`src/rtl/vga_fb_ctrl_if.sv`:
```
// Processor bus bundle for the VGA frame-buffer write controller.
// The master drives address, data and strobes; the slave returns registered read data.
interface vga_fb_ctrl_if;
    logic [7:0] BUS_ADDR;
    logic [7:0] BUS_DATA;
    logic       BUS_WE;
    logic       BUS_RE;
    logic [7:0] BUS_DATA_OUT;
    logic       BUS_DATA_OE;

    modport master (
        output BUS_ADDR, BUS_DATA, BUS_WE, BUS_RE,
        input  BUS_DATA_OUT, BUS_DATA_OE
    );

    modport slave (
        input  BUS_ADDR, BUS_DATA, BUS_WE, BUS_RE,
        output BUS_DATA_OUT, BUS_DATA_OE
    );
endinterface

```
`src/rtl/vga_fb_ctrl.sv`:
```
// Bus-mapped frame-buffer write controller: pixel writes with auto-increment,
// rectangle-fill engine, colour config and sticky dropped-write status.
module vga_fb_ctrl #(
    parameter logic [7:0] BASE_ADDR = 8'hB0,
    parameter int         X_W       = 8,
    parameter int         Y_W       = 7,
    parameter int         X_MAX     = 159,
    parameter int         Y_MAX     = 119,
    parameter int         PIX_W     = 1,
    parameter logic [7:0] BG_RESET  = 8'h33,
    parameter logic [7:0] FG_RESET  = 8'hCC
) (
    input  logic                 CLK,
    input  logic                 RESET,
    vga_fb_ctrl_if.slave         bus,
    output logic [X_W+Y_W-1:0]   FB_ADDR,
    output logic [PIX_W-1:0]     FB_DATA,
    output logic                 FB_WE,
    output logic [15:0]          CONFIG_COL,
    output logic                 BUSY
);
    typedef enum logic {IDLE, FILL} state_t;

    state_t           state_q, state_d;
    logic [8:0]       off9;
    logic [3:0]       off;
    logic             hit, wr, rd, wr_pix, wr_cmd;
    logic [X_W-1:0]   x_q, x0_q, fx;
    logic [Y_W-1:0]   y_q, y0_q, fy;
    logic [1:0]       ctrl_q;
    logic [7:0]       fw_q, fh_q, w_q, h_q;
    logic [7:0]       cx_q, cy_q, cx_d, cy_d;
    logic [7:0]       rdata;
    logic [PIX_W-1:0] fv_q, v_q;
    logic             dropped_q, start, adv, drop;

    // Ninth bit catches addresses below the window.
    assign off9   = {1'b0, bus.BUS_ADDR} - {1'b0, BASE_ADDR};
    assign hit    = !off9[8] && (off9[7:0] < 8'd10);
    assign off    = off9[3:0];
    assign wr     = bus.BUS_WE && hit;
    assign rd     = bus.BUS_RE && hit;
    assign wr_pix = wr && (off == 4'd2);
    assign wr_cmd = wr && (off == 4'd9);
    assign BUSY   = (state_q == FILL);

    // cx/cy index the pixel currently on the FB port.
    always_comb begin
        state_d = state_q;
        start   = 1'b0;
        adv     = 1'b0;
        drop    = 1'b0;
        cx_d    = 8'd0;
        cy_d    = 8'd0;
        unique case (state_q)
            IDLE: begin
                if (wr_cmd && fw_q != 8'd0 && fh_q != 8'd0) begin
                    state_d = FILL;
                    start   = 1'b1;
                end
            end
            FILL: begin
                drop = wr_pix || wr_cmd;
                if (cx_q == w_q - 8'd1) begin
                    if (cy_q == h_q - 8'd1) begin
                        state_d = IDLE;
                    end else begin
                        adv  = 1'b1;
                        cy_d = cy_q + 8'd1;
                    end
                end else begin
                    adv  = 1'b1;
                    cx_d = cx_q + 8'd1;
                    cy_d = cy_q;
                end
            end
        endcase
    end

    assign fx = x0_q + X_W'(cx_d);
    assign fy = y0_q + Y_W'(cy_d);

    always_comb begin
        rdata = 8'd0;
        case (off)
            4'd0:    rdata = 8'(x_q);
            4'd1:    rdata = 8'(y_q);
            4'd3:    rdata = CONFIG_COL[15:8];
            4'd4:    rdata = CONFIG_COL[7:0];
            4'd5:    rdata = {6'd0, ctrl_q};
            4'd6:    rdata = fw_q;
            4'd7:    rdata = fh_q;
            4'd8:    rdata = 8'(fv_q);
            4'd9:    rdata = {6'd0, dropped_q, BUSY};
            default: rdata = 8'd0;
        endcase
    end

    always_ff @(posedge CLK) begin
        if (RESET) state_q <= IDLE;
        else       state_q <= state_d;
    end

    always_ff @(posedge CLK) begin
        if (RESET) begin
            x_q              <= '0;
            y_q              <= '0;
            x0_q             <= '0;
            y0_q             <= '0;
            ctrl_q           <= 2'd0;
            fw_q             <= 8'd0;
            fh_q             <= 8'd0;
            w_q              <= 8'd0;
            h_q              <= 8'd0;
            cx_q             <= 8'd0;
            cy_q             <= 8'd0;
            fv_q             <= '0;
            v_q              <= '0;
            dropped_q        <= 1'b0;
            CONFIG_COL       <= {BG_RESET, FG_RESET};
            FB_ADDR          <= '0;
            FB_DATA          <= '0;
            FB_WE            <= 1'b0;
            bus.BUS_DATA_OUT <= 8'd0;
            bus.BUS_DATA_OE  <= 1'b0;
        end else begin
            FB_WE           <= 1'b0;
            bus.BUS_DATA_OE <= rd;
            if (rd) bus.BUS_DATA_OUT <= rdata;

            if (wr) begin
                case (off)
                    4'd0:    x_q              <= bus.BUS_DATA[X_W-1:0];
                    4'd1:    y_q              <= bus.BUS_DATA[Y_W-1:0];
                    4'd3:    CONFIG_COL[15:8] <= bus.BUS_DATA;
                    4'd4:    CONFIG_COL[7:0]  <= bus.BUS_DATA;
                    4'd5:    ctrl_q           <= bus.BUS_DATA[1:0];
                    4'd6:    fw_q             <= bus.BUS_DATA;
                    4'd7:    fh_q             <= bus.BUS_DATA;
                    4'd8:    fv_q             <= bus.BUS_DATA[PIX_W-1:0];
                    default: ;
                endcase
            end

            if (wr_pix && state_q == IDLE) begin
                FB_WE   <= 1'b1;
                FB_ADDR <= {y_q, x_q};
                FB_DATA <= bus.BUS_DATA[PIX_W-1:0];
                if (ctrl_q[0]) begin
                    if (x_q == X_W'(X_MAX)) begin
                        x_q <= '0;
                        if (ctrl_q[1])
                            y_q <= (y_q == Y_W'(Y_MAX)) ? '0 : y_q + Y_W'(1);
                    end else begin
                        x_q <= x_q + X_W'(1);
                    end
                end
            end

            if (start) begin
                x0_q    <= x_q;
                y0_q    <= y_q;
                w_q     <= fw_q;
                h_q     <= fh_q;
                v_q     <= fv_q;
                cx_q    <= 8'd0;
                cy_q    <= 8'd0;
                FB_WE   <= 1'b1;
                FB_ADDR <= {y_q, x_q};
                FB_DATA <= fv_q;
            end else if (adv) begin
                cx_q    <= cx_d;
                cy_q    <= cy_d;
                FB_WE   <= 1'b1;
                FB_ADDR <= {fy, fx};
                FB_DATA <= v_q;
            end

            // A drop in the same cycle as a status read keeps the flag set.
            if (drop)
                dropped_q <= 1'b1;
            else if (rd && off == 4'd9)
                dropped_q <= 1'b0;
        end
    end
endmodule
```
`src/flat_wrapper.sv`:
```
// flat-port wrapper written by rule: the top's interface ports become plain ports
module vga_fb_ctrl_flat 
#(
    parameter logic [7:0] BASE_ADDR = 8'hB0,
    parameter int         X_W       = 8,
    parameter int         Y_W       = 7,
    parameter int         X_MAX     = 159,
    parameter int         Y_MAX     = 119,
    parameter int         PIX_W     = 1,
    parameter logic [7:0] BG_RESET  = 8'h33,
    parameter logic [7:0] FG_RESET  = 8'hCC
)
  (CLK, RESET, FB_ADDR, FB_DATA, FB_WE, CONFIG_COL, BUSY, bus_BUS_ADDR, bus_BUS_DATA, bus_BUS_WE, bus_BUS_RE, bus_BUS_DATA_OUT, bus_BUS_DATA_OE);
  vga_fb_ctrl_if bus_i ();
  input  logic CLK;
  input  logic RESET;
  output logic [X_W+Y_W-1:0] FB_ADDR;
  output logic [PIX_W-1:0] FB_DATA;
  output logic FB_WE;
  output logic [15:0] CONFIG_COL;
  output logic BUSY;
  input wire logic [$bits(bus_i.BUS_ADDR)-1:0] bus_BUS_ADDR;
  input wire logic [$bits(bus_i.BUS_DATA)-1:0] bus_BUS_DATA;
  input wire logic [$bits(bus_i.BUS_WE)-1:0] bus_BUS_WE;
  input wire logic [$bits(bus_i.BUS_RE)-1:0] bus_BUS_RE;
  output wire logic [$bits(bus_i.BUS_DATA_OUT)-1:0] bus_BUS_DATA_OUT;
  output wire logic [$bits(bus_i.BUS_DATA_OE)-1:0] bus_BUS_DATA_OE;
  assign bus_i.BUS_ADDR = bus_BUS_ADDR;
  assign bus_i.BUS_DATA = bus_BUS_DATA;
  assign bus_i.BUS_WE = bus_BUS_WE;
  assign bus_i.BUS_RE = bus_BUS_RE;
  assign bus_BUS_DATA_OUT = bus_i.BUS_DATA_OUT;
  assign bus_BUS_DATA_OE = bus_i.BUS_DATA_OE;
  vga_fb_ctrl #(.BASE_ADDR(BASE_ADDR), .X_W(X_W), .Y_W(Y_W), .X_MAX(X_MAX), .Y_MAX(Y_MAX), .PIX_W(PIX_W), .BG_RESET(BG_RESET), .FG_RESET(FG_RESET)) u_core (.CLK(CLK), .RESET(RESET), .bus(bus_i), .FB_ADDR(FB_ADDR), .FB_DATA(FB_DATA), .FB_WE(FB_WE), .CONFIG_COL(CONFIG_COL), .BUSY(BUSY));
endmodule
```
`config.mk`:
```
export PLATFORM = ihp-sg13g2
export DESIGN_NAME = vga_fb_ctrl_flat
export DESIGN_NICKNAME = d
export VERILOG_FILES = /design/src/rtl/vga_fb_ctrl_if.sv /design/src/rtl/vga_fb_ctrl.sv /design/src/flat_wrapper.sv
export SDC_FILE = /design/constraint.sdc
export NUM_CORES = 1
export LEC_CHECK = 0
export ABC_CLOCK_PERIOD_IN_PS = 3900
export BUFFER_PORTS_ARGS = -buffer_cell sg13g2_buf_4
export CAP_MARGIN = 20
export CORE_ASPECT_RATIO = 0.5
export CORE_UTILIZATION = 45
export CTS_CLUSTER_DIAMETER = 100
export DETAILED_ROUTE_END_ITERATION = 8
export PLACE_DENSITY = 0.68
export SETUP_SLACK_MARGIN = 0.15
export SYNTH_ARGS = -nofsm -noshare
export SYNTH_HDL_FRONTEND = slang
export SYNTH_SLANG_ARGS = --single-unit
```
`constraint.sdc`:
```
create_clock -name CLK -period 3.9 [get_ports CLK]
set_input_delay 0.78 -clock CLK [delete_from_list [all_inputs] [get_ports CLK]]
set_output_delay 0.78 -clock CLK [all_outputs]
set_load 0.02 [all_outputs]
```
; ---- Yosys cells after proc, flatten, opt, wreduce, memory -nomap -nowiden
; Index checks and enable logic that the tools add are counted.
[totals]
regBits = 126
input_bits = 20
output_inout_bits = 43
wordCells = 108
[op_classes]
n_addsub = 9
n_lt_le_gt_ge = 1
n_eq_ne = 14
mux = 36
n_bitwise = 1
reduce_logical = 24
[ops]
columns = op, n
row1 = two-way mux 8 bit, 10
row2 = case mux 8 bit (9 select lines), 1
row3 = two-way mux 7 bit, 7
row4 = two-way mux 15 bit, 3
row5 = adder 8 x 1 -> 8 bit (second input constant), 3
row6 = == test 4 x 3 -> 1 bit (second input constant), 4
row7 = == test 8 bit, 2
row8 = nonzero test 8 bit, 2
row9 = subtractor 8 x 1 -> 8 bit (second input constant), 2
row10 = two-way mux 1 bit, 14
row11 = AND reduction 2 bit, 7
row12 = logical AND 1 bit, 9
row13 = subtractor 8 x 8 -> 9 bit (second input constant), 1
row14 = adder 8 bit, 1
row15 = == test 4 x 2 -> 1 bit (second input constant), 2
row16 = == test 4 bit (second input constant), 2
row17 = == test 8 bit (second input constant), 1
row18 = < comparator 8 x 4 -> 1 bit (second input constant), 1
row19 = adder 7 x 1 -> 7 bit (second input constant), 1
row20 = adder 7 bit, 1
row21 = == test 7 bit (second input constant), 1
row22 = == test 4 x 1 -> 1 bit (second input constant), 1
row23 = logical NOT 4 bit, 1
row24 = nonzero test 3 bit, 1
row25 = other kinds (7), 7

; ---- Depth between registers and ports, before layout
; Gate-level depths: netlist (run 1).
[logic_depth]
ltp_word = 10
mapped_depth = 15
ltp_nobuf = 12

; ---- Worst setup path before layout (run 1)
; OpenSTA, ideal clock, no wires.
[synth_path]
path_kind = input to register
startpoint = in bus_BUS_ADDR[2]
endpoint = reg u_core.y_q[0]
setup_time_ns = 0.124
arrival_ns = 2.278
required_ns = 3.776
setup_slack_ns = 1.498
cell_stages = 14
n_path_buf = 3
cell_sequence = buf_1 o21ai_1 nand3_1 nor2_1 nand2_1 nor4_2 and2_1 buf_2 nand4_1 buf_1 inv_2 nor2_1 a221oi_1 nor2_1
[synth_via]
elab_chain_cells = 9
[synth_rtl]
columns = element, line_no
row1 = start: declaration, flat_wrapper.sv:22  ; input wire logic [$bits(bus_i.BUS_ADDR)-1:0] bus_BUS_ADDR;
row2 = subtractor 8 x 8 -> 9 bit *, vga_fb_ctrl.sv:38  ; assign off9 = {1'b0, bus.BUS_ADDR} - {1'b0, BASE_ADDR};
row3 = < comparator 8 x 4 -> 1 bit or logical NOT 1 bit (tied branches), vga_fb_ctrl.sv:39  ; assign hit = !off9[8] && (off9[7:0] < 8'd10);
row4 = logical AND 1 bit, vga_fb_ctrl.sv:39
row5 = logical AND 1 bit, vga_fb_ctrl.sv:41  ; assign wr = bus.BUS_WE && hit;
row6 = two-way mux 7 bit, vga_fb_ctrl.sv:131  ; if (wr) begin
row7 = two-way mux 7 bit, vga_fb_ctrl.sv:152  ; if (ctrl_q[1])
row8 = two-way mux 7 bit, vga_fb_ctrl.sv:150  ; if (x_q == X_W'(X_MAX)) begin
row9 = two-way mux 7 bit, vga_fb_ctrl.sv:149  ; if (ctrl_q[0]) begin
row10 = two-way mux 7 bit *, vga_fb_ctrl.sv:145  ; if (wr_pix && state_q == IDLE) begin
row11 = end signal: assignment, vga_fb_ctrl.sv:134  ; 4'd1: y_q <= bus.BUS_DATA[Y_W-1:0];
row12 = end signal: assignment, vga_fb_ctrl.sv:153  ; y_q <= (y_q == Y_W'(Y_MAX)) ? '0 : y_q + Y_W'(1);
row13 = end: declaration, vga_fb_ctrl.sv:29  ; logic [Y_W-1:0] y_q, y0_q, fy;
; Mark *: on every way between the ends. The rest lies on a longest branch, timed or not.
; A chain may end at the register's enable or synchronous reset.

; ---- Worst setup path in the final report (run 1)
[layout_path]
startpoint = in bus_BUS_ADDR[6]
endpoint = reg u_core.y_q[1]
[layout_via]
elab_chain_cells = 9
[layout_rtl]
columns = element, line_no
row1 = subtractor 8 x 8 -> 9 bit *, vga_fb_ctrl.sv:38
row2 = < comparator 8 x 4 -> 1 bit or logical NOT 1 bit (tied branches), vga_fb_ctrl.sv:39
row3 = logical AND 1 bit *, vga_fb_ctrl.sv:39
row4 = logical AND 1 bit *, vga_fb_ctrl.sv:41
row5 = two-way mux 7 bit, vga_fb_ctrl.sv:131
row6 = two-way mux 7 bit, vga_fb_ctrl.sv:152
row7 = two-way mux 7 bit, vga_fb_ctrl.sv:150
row8 = two-way mux 7 bit, vga_fb_ctrl.sv:149
row9 = two-way mux 7 bit *, vga_fb_ctrl.sv:145
; Marks and branches as above.

==> results.md, run 1 <==
- Pwr dens: 202 nW/um^2
- CP startpoint kind: primary input
- Core Area: 31600 um^2
- Post-Syn Area: 14500 um^2
- Leakage power: between 900 and 1000 nW
- Routed via count: 7433
- First element of the critical path: bus_BUS_ADDR[6]
- Violated checks: fanout limit
- Fin Clk Skew: ~0.015 ns
- Worst-path maximum fanout: 8
- Slew of the pin with the lowest slew margin: 0.488 ns
- Total clock buffers created by CTS: 49
- Routed Wire Length: between 30 and 40 mm
- Routed length on Metal2: ~16 mm
- Dpl ws: about 0.92 ns
- Num ports: 63
- Global route overflow: 0
- Die ar.: 46700 um^2
- Library cells used by synthesis: 37
- Pins over their fanout limit: 1
- Synth area leaders: dfrbpq_1 (43%), a21oi_1 (7.2%), nand2_1 (6.9%)
- Mean routed wirelength per cell: approximately 26 um
- Worst EP required: 4.14 ns
- VDD IR max: 3570 uV
- Synth warn: 1
- Initial Util: a little under half
- Crit Path Class: in -> reg
- HP Class: reg -> reg
- 1st-iter DRT viols: 447
- First-pass GRT wire length: 50.6 mm
- FP Rows: 33
- Number of clock sinks: 126
- Sequential share of the synthesized area: 42.6%
- Setup TNS: 0 ns
- Final setup viols: 0
- Die Y: 162 um
- DRT Pass-1 Iters: 5
- Vias in the first global route: roughly 7400
- Critical path capture point type: flop
- Synthesized flop and latch total: 126
- Top FF cell, synth: dfrbpq_1
- Resized cells post-CTS: 0
- Top cell type's share of synthesized area: 42.6%
- Fraction of layout cells with a size suffix above 1: 9.99%
- Clock latency on the worst-skew pair: 0.37 ns
- Metal4 wire length: 1.29 mm
- Synthesis-to-layout area growth: 20.6%
- Largest net degree at the start of global routing: 17
- H-tree Lvls: 5
- Critical Path AT: 2.90 ns
- Synthesized area per cell: between 10 and 15 um^2
- Gate Count Post-Synth: 1005
- Slew margin rel.: 80.6%
- Antenna diodes: 0
- Post-layout nets: 1231
- Synth area leader: dfrbpq_1
- Setup ws final: 1.24 ns
- Setup repair bufs after CTS: 0
- Placer congestion estimate: 0.484
- Routed Metal3 length: 14.3 mm
- RSZ-0062 raised after global routing: no
- Max Root-Sink Buffers: 3
- Post-DR vias/cell: 6.14
- Well Taps: 0
- Antenna Violating Nets Remaining: 0
- Hold Slack: 0.295 ns
- Status: finished, violations left
- Initial antenna violation count: 0
- GRT Total Usage: 9.20%
- Min Tclk post-route: 2.66 ns
- FMAX: 0.375 GHz
- CTS tree: built
- Hold buffer count at cts: 0
- Total power: 0.00354 W
- DRC Markers: 0
- Maxcap violations: 0
- Port bufs: 62
- Die W: 289 um
- Final Max Slew Viols: 0
- Final period utilization: between 60% and 70%
- Fin. Hold Viols: 0
- CTS root buf: buf_8
- Reg-to-reg startpoint: u_core.w_q[1]$_SDFFE_PP0P_
- Clock slew at reported path FFs: ~0.020 ns
- Min-delay src: u_core.y0_q[2]$_SDFFE_PP0P_
- Post-DP HPWL: between 20 and 25 mm
[state kept, by name (all words and copies together), names as in the netlist, 2 cells and up]
register,cells
u_core.x0_q,8
u_core.h_q,8
u_core.cy_q,8
u_core.cx_q,8
u_core.w_q,8
u_core.y_q,7
u_core.FB_ADDR,15
u_core.ctrl_q,2
u_core.x_q,8
u_core.fw_q,8
u_core.bus.BUS_DATA_OUT,8
u_core.CONFIG_COL,16
u_core.fh_q,8
u_core.y0_q,7
[power by group]
group	internal, W	switching [W]	total, W
clock network	0.00122	0.000498	0.00171
registers	0.00174	0.000000813	0.00174
logic	0.0000238	0.0000555	0.0000795
[cells by family after synthesis]
group	after synthesis	share of synthesized area [%]
AO/OA/AOI/OAI	236	16.2
XOR/XNOR	48	4.81
buffers and inverters	125	6.72
flip-flops	126	42.6
multiplexers	32	4.15
other	1	0.0501
AND/OR/NAND/NOR	437	25.4
[worst paths after layout]
check | to | slack (ns) | depth (start not counted)
hold / removal | u_core.y0_q[2]$_SDFFE_PP0P_ | 0.30 | 2
hold reg to reg | u_core.y0_q[2]$_SDFFE_PP0P_ | 0.30 | 2
setup / recovery | u_core.y_q[1]$_SDFF_PP0_ | 1.24 | 13
setup reg to reg | u_core.FB_ADDR[14]$_SDFFE_PP0P_ | 1.49 | 12
[layout make-up]
class	instances	area [um^2]
fillers	1722	14100
tie cells	126	914
clock buffers	49	1500
inverters	22	122
clock inverters	2	10.9
repair buffers	133	1420
multi-input cells	753	7330
flip-flops and latches	126	6170
[critical path, stage by stage]
cell and delay, ns:
buf_4 0.06, inv_1 0.03, and4_1 0.18, nand3_1 0.12
nor2_1 0.11, nand2_1 0.21, nor4_2 0.34, and2_1 0.18
nand4_1 0.42, inv_2 0.16, nor2_1 0.11, o21ai_1 0.12
a21oi_1 0.09
[layer usage]
| metal | up-vias | track usage, % | share of wire (%) |
|---|---|---|---|
| Metal2 | 3424 | 23.1 | 51 |
| Metal1 | 3792 | - | - |
| Metal5 | - | 0 | 0 |
| Metal4 | 0 | 0.104 | 4.0 |
| Metal3 | 217 | 14.6 | 45 |
[cell usage after synthesis, types with 2 or more instances]
cell / number
nor3_1: 33
nor2_1: 111
nand2b_1: 24
mux2_1: 31
inv_1: 21
nor2b_1: 33
and2_1: 18
nand2_1: 138
buf_4: 3
a221oi_1: 18
a21oi_1: 115
a22oi_1: 31
and3_1: 5
or2_1: 15
a21oi_2: 3
or4_1: 2
dfrbpq_1: 126
nor4_2: 3
or3_1: 5
xnor2_1: 34
buf_1: 87
nand3_1: 23
xor2_1: 14
o21ai_1: 58
and4_1: 4
a21o_1: 11
buf_2: 9
nand4_1: 5
nor4_1: 10
nand3b_1: 5
buf_8: 4
[cell usage in the layout (no fill, tap or decap), types with 11 or more instances in the layout]
master | synthesis | final
a21o_1 | 11 | 11
nor2_1 | 111 | 111
a21oi_1 | 115 | 115
or2_1 | 15 | 15
mux2_1 | 31 | 31
a22oi_1 | 31 | 31
xor2_1 | 14 | 14
inv_1 | 21 | 23
buf_16 | 0 | 16
and2_1 | 18 | 18
buf_4 | 3 | 62
nand3_1 | 23 | 23
nand2_1 | 138 | 138
nor3_1 | 33 | 33
o21ai_1 | 58 | 58
nand2b_1 | 24 | 24
a221oi_1 | 18 | 18
buf_8 | 4 | 33
buf_1 | 87 | 71
dfrbpq_1 | 126 | 126
xnor2_1 | 34 | 34
tiehi | 1 | 126
nor2b_1 | 33 | 33
[stage by stage]
| step | util, % | area (um^2) | std cells |
|---|---|---|---|
| final | 55.4 | 17500 | 1211 |
| after global routing | 55.4 | 17500 | 1211 |
| after CTS | 55.4 | 17500 | 1211 |
| after detailed placement | 50.5 | 16000 | 1160 |
| after global placement | 50.5 | 16000 | 1160 |
| after floorplan | - | 15400 | 1130 |
No activity file was read; power rests on OpenSTA's default activity.
==> inputs of run 2 (changes only) <==
ABC_AREA = 1   (was default)
ABC_CLOCK_PERIOD_IN_PS = 2250   (was 3900)
PLACE_DENSITY = 0.71   (was 0.68)
clock period = 2.25 ns   (was 3.9 ns; I/O delays follow)
==> run 2 against run 1 <==
- the run still ends with fanout limit unresolved
- hold slack got worse by 0.0061 ns
- critical path depth increased by 16
- combinational power up 100%
- sequential power up 74%
- register-to-register slack lost 1.5 ns
- clock skew down 0.0083 ns
- final area down 1.4%
==> results.md, run 2 <==
- Status: finished, violations left
- Violated checks: fanout limit
- Crit path to: u_core.FB_ADDR[7]$_SDFFE_PP0P_
- Clock slew at reported path FFs: 0.02 ns (about the same)
- Leakage power: 787 nW (-20%)
- Sequential share of the synthesized area: 47.7% (+5.0 points)
- Global route overflow: 0 (unchanged)
- CTS tree: built
- Die W: 275 um (-4.8%)
- Biggest regs: u_core.CONFIG_COL x16, u_core.FB_ADDR x15
- Most frequent cells after synthesis: a21oi_1 (145), inv_1 (128), nand2_1 (127), dfrbpq_1 (126), o21ai_1 (108)
- Finished Cell Area: 17200 um^2 (-1.4%)
- First element of the critical path: u_core.w_q[1]$_SDFFE_PP0P_
- RSZ-0062 raised after global routing: yes
- Synth area leader: dfrbpq_1
- Crit Path Class: reg -> reg
- Synth warn: 1 (unchanged)
- DRC Markers: 0 (unchanged)
- Top cell type's share of synthesized area: 47.7% (+5.0 points)
- Fin. Hold Viols: 0 (unchanged)
- Placer congestion estimate: 0.523 (+7.9%)
- Slew margin rel.: 85.6% (+5.0 points)
- Slew of the pin with the lowest slew margin: 0.361 ns (-0.127 ns)
- Worst r2r path cells: 29 (+17)
- Die Y: 155 um (-4.3%)
- Synthesized area per cell: 14.0 um^2 (-2.6%)
- Top FF cell, synth: dfrbpq_1
- Fin Clk Skew: 0.00702 ns (-0.00834 ns)
- Max Root-Sink Buffers: 3 (unchanged)
- CTS root buf: buf_8
- 1st-iter DRT viols: 553 (+24%)
- Pins over their fanout limit: 1 (unchanged)
- Initial Util: 46.1% (+0.25 points)
- Antenna Violating Nets Remaining: 0 (unchanged)
- Hold buffer count at cts: 0 (unchanged)
- FF-to-FF End: u_core.FB_ADDR[7]$_SDFFE_PP0P_
- Synthesized flop and latch total: 126 (unchanged)
- Post-Syn Area: 12900 um^2 (-11%)
- Fraction of layout cells with a size suffix above 1: 16.2% (+6.2 points)
- Filler cells: 1483 (-14%)
- Cell Area, Placed: 15000 um^2 (-6.1%)
- Maxcap violations: 0 (unchanged)
- Number of clock sinks: 126 (unchanged)
- Num ports: 63 (unchanged)
- Gate Count Post-Synth: 923 (-8.2%)
- Worst-path maximum fanout: 6 (-2)
- DRT Pass-1 Iters: 5 (unchanged)
- Final period utilization: between 90% and 100%
- Synthesis-to-layout area growth: 32.9%
- Final setup viols: 0 (unchanged)
- Count leader, synth: a21oi_1
- Critical Path AT: 2.48 ns (-0.42 ns)
- Core Area: 28100 um^2 (-11%)
- Mean routed wirelength per cell: 25.4 um (-3.8%)
- GRT Total Usage: 9.54% (+0.34 points)
- Reg-to-reg startpoint: u_core.w_q[1]$_SDFFE_PP0P_
- Critical path capture point type: flop
- Setup slack, reg-to-reg: 0.01 ns (-1.48 ns)
- First-pass GRT wire length: 47.2 mm (-6.8%)
- Final Max Slew Viols: 0 (unchanged)
- Port bufs: 62 (unchanged)
- Library cells used by synthesis: 32 (-14%)
- Total clock buffers created by CTS: 49 (unchanged)
- Commonest cells after routing, fill and taps aside: a21oi_1 (137), inv_1 (127), tiehi (126)
- Post-layout nets: 1254 (+1.9%)
- Worst EP required: 2.49 ns (-1.65 ns)
- Pwr dens: 358 nW/um^2 (+77%)
- Min Tclk post-route: 2.24 ns
- Vias in the first global route: 6907 (-6.5%)
- Max reg flops: 16 (unchanged)
- H-tree Lvls: 5 (unchanged)
- Synth area leaders: dfrbpq_1 (48%), a21oi_1 (10%), o21ai_1 (7.6%)
- Total power: 0.00616 W (+74%)
- Register Area: 6180 um^2 (about the same)
- FP Rows: 31 (-6.1%)
- Most common cell after layout, fill and taps aside: a21oi_1
- Most used cell, CP: nand2_2
- Post-DP HPWL: 23.7 mm (-3.9%)
- Largest net degree at the start of global routing: 17 (unchanged)
- FMAX: ~0.45 GHz
- Die ar.: 42600 um^2 (-8.8%)
- HP Class: in -> reg
- Largest Register: u_core.CONFIG_COL
- Post-DR vias/cell: 5.85 (-4.7%)
- Area of the multi-input gates: 5850 um^2 (-20%)
- CP startpoint kind: flop
- Clock latency on the worst-skew pair: 0.36 ns (about the same)
- Well Taps: 0 (unchanged)
- Routed Wire Length: 31.4 mm (-1.9%)
- CP max-delay cell: dfrbpq_2
- Routed via count: 7216 (-2.9%)
- Antenna diodes: 0 (unchanged)
- Delay of the slowest critical-path stage: 0.20 ns (-0.22 ns)
- Initial antenna violation count: 0 (unchanged)
- VDD IR max: 6670 uV (+87%)
-- run 2: cell types whose count changed after synthesis, sizes merged, moves of 15 or more --
cell    before  now
a21oi      118  147
and2        18    2
buf        103   40
inv         22  130
mux2        31    0
nand2b      24    9
nor2       111   80
nor2b       33    7
nor3        34    5
o21ai       58  108
or2         15    0
-- run 2: power by group --
| part | total, W | internal, W | switching, W |
|---|---|---|---|
| logic | 0.000159 | 0.0000490 | 0.000110 |
| clock network | 0.00297 | 0.00211 | 0.000869 |
| registers | 0.00303 | 0.00302 | 0.00000302 |
-- run 2: area by class of cell --
type,count,area share (%)
tie cells,126,5.31
repair buffers,175,11.7
multi-input cells,626,34.0
clock inverters,2,0.0632
flip-flops and latches,126,35.9
inverters,130,4.31
clock buffers,49,8.74
-- run 2: layer usage --
metal	routed length [um]	up-vias	global-route usage (%)
Metal2	15900	3244	24.2
Metal5	47	-	0
Metal1	-	3660	-
Metal4	1900	4	0.426
Metal3	13600	308	14.8
-- run 2: critical path, delay by kind of cell, from the launching register on --
kind                      cells  cell delay, ns
AOI/OAI and AO/OA             1            0.05
xor gates and xnor gates      1            0.13
buffers and inverters         4            0.37
DFF                           1            0.20
and+or+nand+nor              23            1.37
-- run 2: logic make-up (layout without fill, tap and decap cells) --
family | count (synthesis) | in the layout | share of synthesized area (%)
simple gates | 298 | 298 | 18.9
compound gates | 291 | 291 | 21.3
buf+inv | 170 | 356 | 7.96
flops | 126 | 126 | 47.7
xor+xnor | 37 | 37 | 4.15
other cells | 1 | 126 | 0.0560
-- run 2: what timing repair did --
item / 4_1_cts / 5_1_grt
pin swaps: 16 / 31
setup endpoints to repair: 17 / 32
setup buffers: 21 / 23
resized for setup: 15 / 51
-- run 2: worst min path at each step --
stage | startpoint | endpoint | slack, ns | cells past startpoint
after global routing | RESET | u_core.CONFIG_COL[7]$_SDFFE_PP1P_ | 0.26 | 3
after CTS | RESET | u_core.CONFIG_COL[7]$_SDFFE_PP1P_ | 0.26 | 3
after floorplan | u_core.x0_q[7]$_SDFFE_PP0P_ | u_core.x0_q[7]$_SDFFE_PP0P_ | 0.28 | 2
after detailed placement | u_core.h_q[7]$_SDFFE_PP0P_ | u_core.h_q[7]$_SDFFE_PP0P_ | 0.30 | 2
after global placement | u_core.y0_q[6]$_SDFFE_PP0P_ | u_core.y0_q[6]$_SDFFE_PP0P_ | 0.29 | 2
final | RESET | u_core.CONFIG_COL[6]$_SDFFE_PP1P_ | 0.29 | 3
-- run 2: metrics by stage --
step / hold slack, ns / TNS [ns] / utilization, % / std cells / setup WS (ns)
CTS: 0.256 / 0 / 59.5 / 1211 / 0.0939
global route: 0.260 / -0.999 / 61.3 / 1234 / -0.210
floorplan: 0.275 / 0 / - / 1048 / 0.312
finish: 0.289 / 0 / 61.3 / 1234 / 0.0137
global placement: 0.287 / 0 / 53.4 / 1139 / 0.0754
detailed placement: 0.297 / -0.0389 / 53.4 / 1139 / -0.0389
==> inputs of run 3 (changes only) <==
SETUP_SLACK_MARGIN = 0.2   (was 0.15)
==> run 3 against run 2 <==
- the run still ends with fanout limit unresolved
- via count rose by 0.39%
- clock skew rose by 0.0019 ns
- final area up 0.51%
- utilization grew 0.31 points
- critical path depth fell by 3
- maximum frequency up 0.20%
- hold slack got worse by 0.0058 ns
- sequential share of layout area shrank 0.18 points
- clock-buffer cell count did not move
- non-clock buffer count grew 3
==> results.md, run 3 (synthesized netlist as in run 2, its figures left out) <==
- Core Area: 28100 um^2 (unchanged)
- Post-layout nets: 1257 (+0.24%)
- Final period utilization: 99.2% (-0.19 points)
- Fin Clk Skew: 0.00895 ns (+0.00193 ns)
- CTS root buf: buf_8
- Final setup viols: 0 (unchanged)
- Pwr dens: 356 nW/um^2 (-0.44%)
- Finished Cell Area: 17300 um^2 (+0.51%)
- Final std cells w/o fill: 1237 (+0.24%)
- Final Max Slew Viols: 0 (unchanged)
- Most common cell after layout, fill and taps aside: a21oi_1
- Die W: 275 um (unchanged)
- Post-DP HPWL: 23.7 mm (unchanged)
- Num ports: 63 (unchanged)
- Fin. Hold Viols: 0 (unchanged)
- Max Root-Sink Buffers: 3 (unchanged)
- Critical Path AT: 2.47 ns (about the same)
- GRT Total Usage: 9.54% (about the same)
- Maxcap violations: 0 (unchanged)
- Synthesis-to-layout area growth: 33.6%
- Cell Area, Placed: 15000 um^2 (unchanged)
- Initial antenna violation count: 0 (unchanged)
- CP startpoint kind: flop
- Largest Register: u_core.CONFIG_COL
- 1st-iter DRT viols: 588 (+6.3%)
- Core Util, Final: 61.6% (+0.31 points)
- Leakage power: 784 nW (-0.36%)
- FF-to-FF End: u_core.FB_ADDR[14]$_SDFFE_PP0P_
- Routed via count: 7244 (+0.39%)
- Worst-path maximum fanout: 4 (-2)
- Fraction of layout cells with a size suffix above 1: 17.3% (+1.1 points)
- H-tree Lvls: 5 (unchanged)
- Die Y: 155 um (unchanged)
- Pins over their fanout limit: 1 (unchanged)
- Antenna Violating Nets Remaining: 0 (unchanged)
- FMAX: 0.448 GHz (+0.20%)
- Biggest regs: u_core.CONFIG_COL x16, u_core.FB_ADDR x15
- VDD IR max: 6660 uV (-0.21%)
- Setup slack, reg-to-reg: 0.02 ns (about the same)
- Vias in the first global route: 6906 (-0.014%)
- Worst r2r path cells: 26 (-10%)
- Post-DR vias/cell: 5.86 (+0.14%)
- Initial Util: 46.1% (unchanged)
- Number of clock sinks: 126 (unchanged)
- Commonest cells after routing, fill and taps aside: a21oi_1 (130), inv_1 (127), tiehi (126)
- First element of the critical path: u_core.h_q[1]$_SDFFE_PP0P_
- Slew of the pin with the lowest slew margin: 0.372 ns (+0.0114 ns)
- Mean routed wirelength per cell: 25.6 um (+0.51%)
- FP Rows: 31 (unchanged)
- Hold buffer count at cts: 0 (unchanged)
- Hold Slack: 0.283 ns (-0.00582 ns)
- Clock latency on the worst-skew pair: 0.37 ns (about the same)
- Critical path capture point type: flop
- Reg-to-reg startpoint: u_core.h_q[1]$_SDFFE_PP0P_
- DRC Markers: 0 (unchanged)
- Slew margin rel.: 85.1% (-0.46 points)
- HP Class: in -> reg
- Routed Wire Length: 31.6 mm (+0.75%)
- Inst Count DP: 1139 (unchanged)
- Global route overflow: 0 (unchanged)
- Placer congestion estimate: 0.523 (unchanged)
- First-pass GRT wire length: 47.2 mm (about the same)
- Min Tclk post-route: 2.23 ns (-0.00438 ns)
- Status: finished, violations left
- Violated checks: fanout limit
- Crit path to: u_core.FB_ADDR[14]$_SDFFE_PP0P_
- Clock slew at reported path FFs: 0.03 ns (about the same)
- Die ar.: 42600 um^2 (unchanged)
- Port bufs: 62 (unchanged)
- Antenna diodes: 0 (unchanged)
- RSZ-0062 raised after global routing: yes
- Total clock buffers created by CTS: 49 (unchanged)
- Crit Path Class: reg -> reg
- Well Taps: 0 (unchanged)
- DRT Pass-1 Iters: 5 (unchanged)
- Largest net degree at the start of global routing: 17 (unchanged)
- Worst EP required: 2.49 ns (about the same)
- CTS tree: built
- Max reg flops: 16 (unchanged)
-- run 3: changes by cell type in the layout (fill, tap and decap cells not counted) --
cell	previous run	this run
nand2_2	34	38
nor3_2	1	2
nor2_2	10	11
buf_1	90	92
a21oi_2	10	17
nor3_1	4	3
a21oi_1	137	130
nor2_1	70	69
nand2_1	114	110
buf_2	9	10
-- run 3: critical path, cell delays in order, from the launching register on --
cell and delay (ns):
dfrbpq_1 0.21, nor2_2 0.08, nand3_1 0.16, nor2b_2 0.11
nand3_1 0.11, buf_1 0.10, nand2b_1 0.04, nand2_1 0.05
nand2_1 0.04, nor2b_1 0.04, nand2_2 0.05, nand2_2 0.08
o21ai_1 0.17, nand2_2 0.08, nand2_2 0.04, nand2_2 0.06
o21ai_1 0.15, nand2_1 0.09, nand2_2 0.05, nand2_2 0.05
nand2_2 0.04, nand2_2 0.05, nand2_2 0.04, nand2_2 0.05
nand3_1 0.05, nand2_2 0.05, a21oi_2 0.05
-- run 3: how the worst min path moves through the flow --
stage / start / endpoint / cells past startpoint
3_5_place_dp: u_core.h_q[7]$_SDFFE_PP0P_ / u_core.h_q[7]$_SDFFE_PP0P_ / 2
3_3_place_gp: u_core.y0_q[6]$_SDFFE_PP0P_ / u_core.y0_q[6]$_SDFFE_PP0P_ / 2
5_1_grt: RESET / u_core.CONFIG_COL[7]$_SDFFE_PP1P_ / 3
4_1_cts: RESET / u_core.CONFIG_COL[7]$_SDFFE_PP1P_ / 3
2_1_floorplan: u_core.x0_q[7]$_SDFFE_PP0P_ / u_core.x0_q[7]$_SDFFE_PP0P_ / 2
6_report: RESET / u_core.CONFIG_COL[3]$_SDFFE_PP1P_ / 3
-- run 3: timing repair --
| action | CTS | global route |
|---|---|---|
| setup buffers | 22 | 25 |
| endpoints found under the setup margin | 25 | 32 |
| pin swaps | 16 | 34 |
| gates resized for setup | 15 | 65 |
-- run 3: where the power goes --
part	total, W	internal (W)	switching (W)
Combinational	0.000160	0.0000490	0.000111
Clock	0.00298	0.00211	0.000871
Sequential	0.00303	0.00302	0.00000305
Total	0.00616	0.00518	0.000985
-- run 3: layout make-up --
class                   instances  area (um^2)
inverters                     130          742
tie cells                     126          914
fillers                      1471        10800
repair buffers                178         2040
clock buffers                  49         1500
clock inverters                 2         10.9
multi-input cells             626         5910
flip-flops and latches        126         6180
-- run 3: stage by stage --
step / power (W) / setup slack, ns / TNS, ns
floorplan: 0.00313 / 0.312 / 0
global placement: 0.00319 / 0.0754 / 0
detailed placement: 0.00319 / -0.0389 / -0.0389
CTS: 0.00615 / 0.0939 / 0
global route: 0.00631 / -0.195 / -0.987
finish: 0.00616 / 0.0181 / 0
-- run 3: routing by layer --
layer / track usage [%] / wire length, um / vias up
Metal1: - / - / 3664
Metal2: 24.2 / 16100 / 3285
Metal3: 14.8 / 13700 / 293
Metal4: 0.426 / 1830 / 2
Metal5: 0 / 5 / -
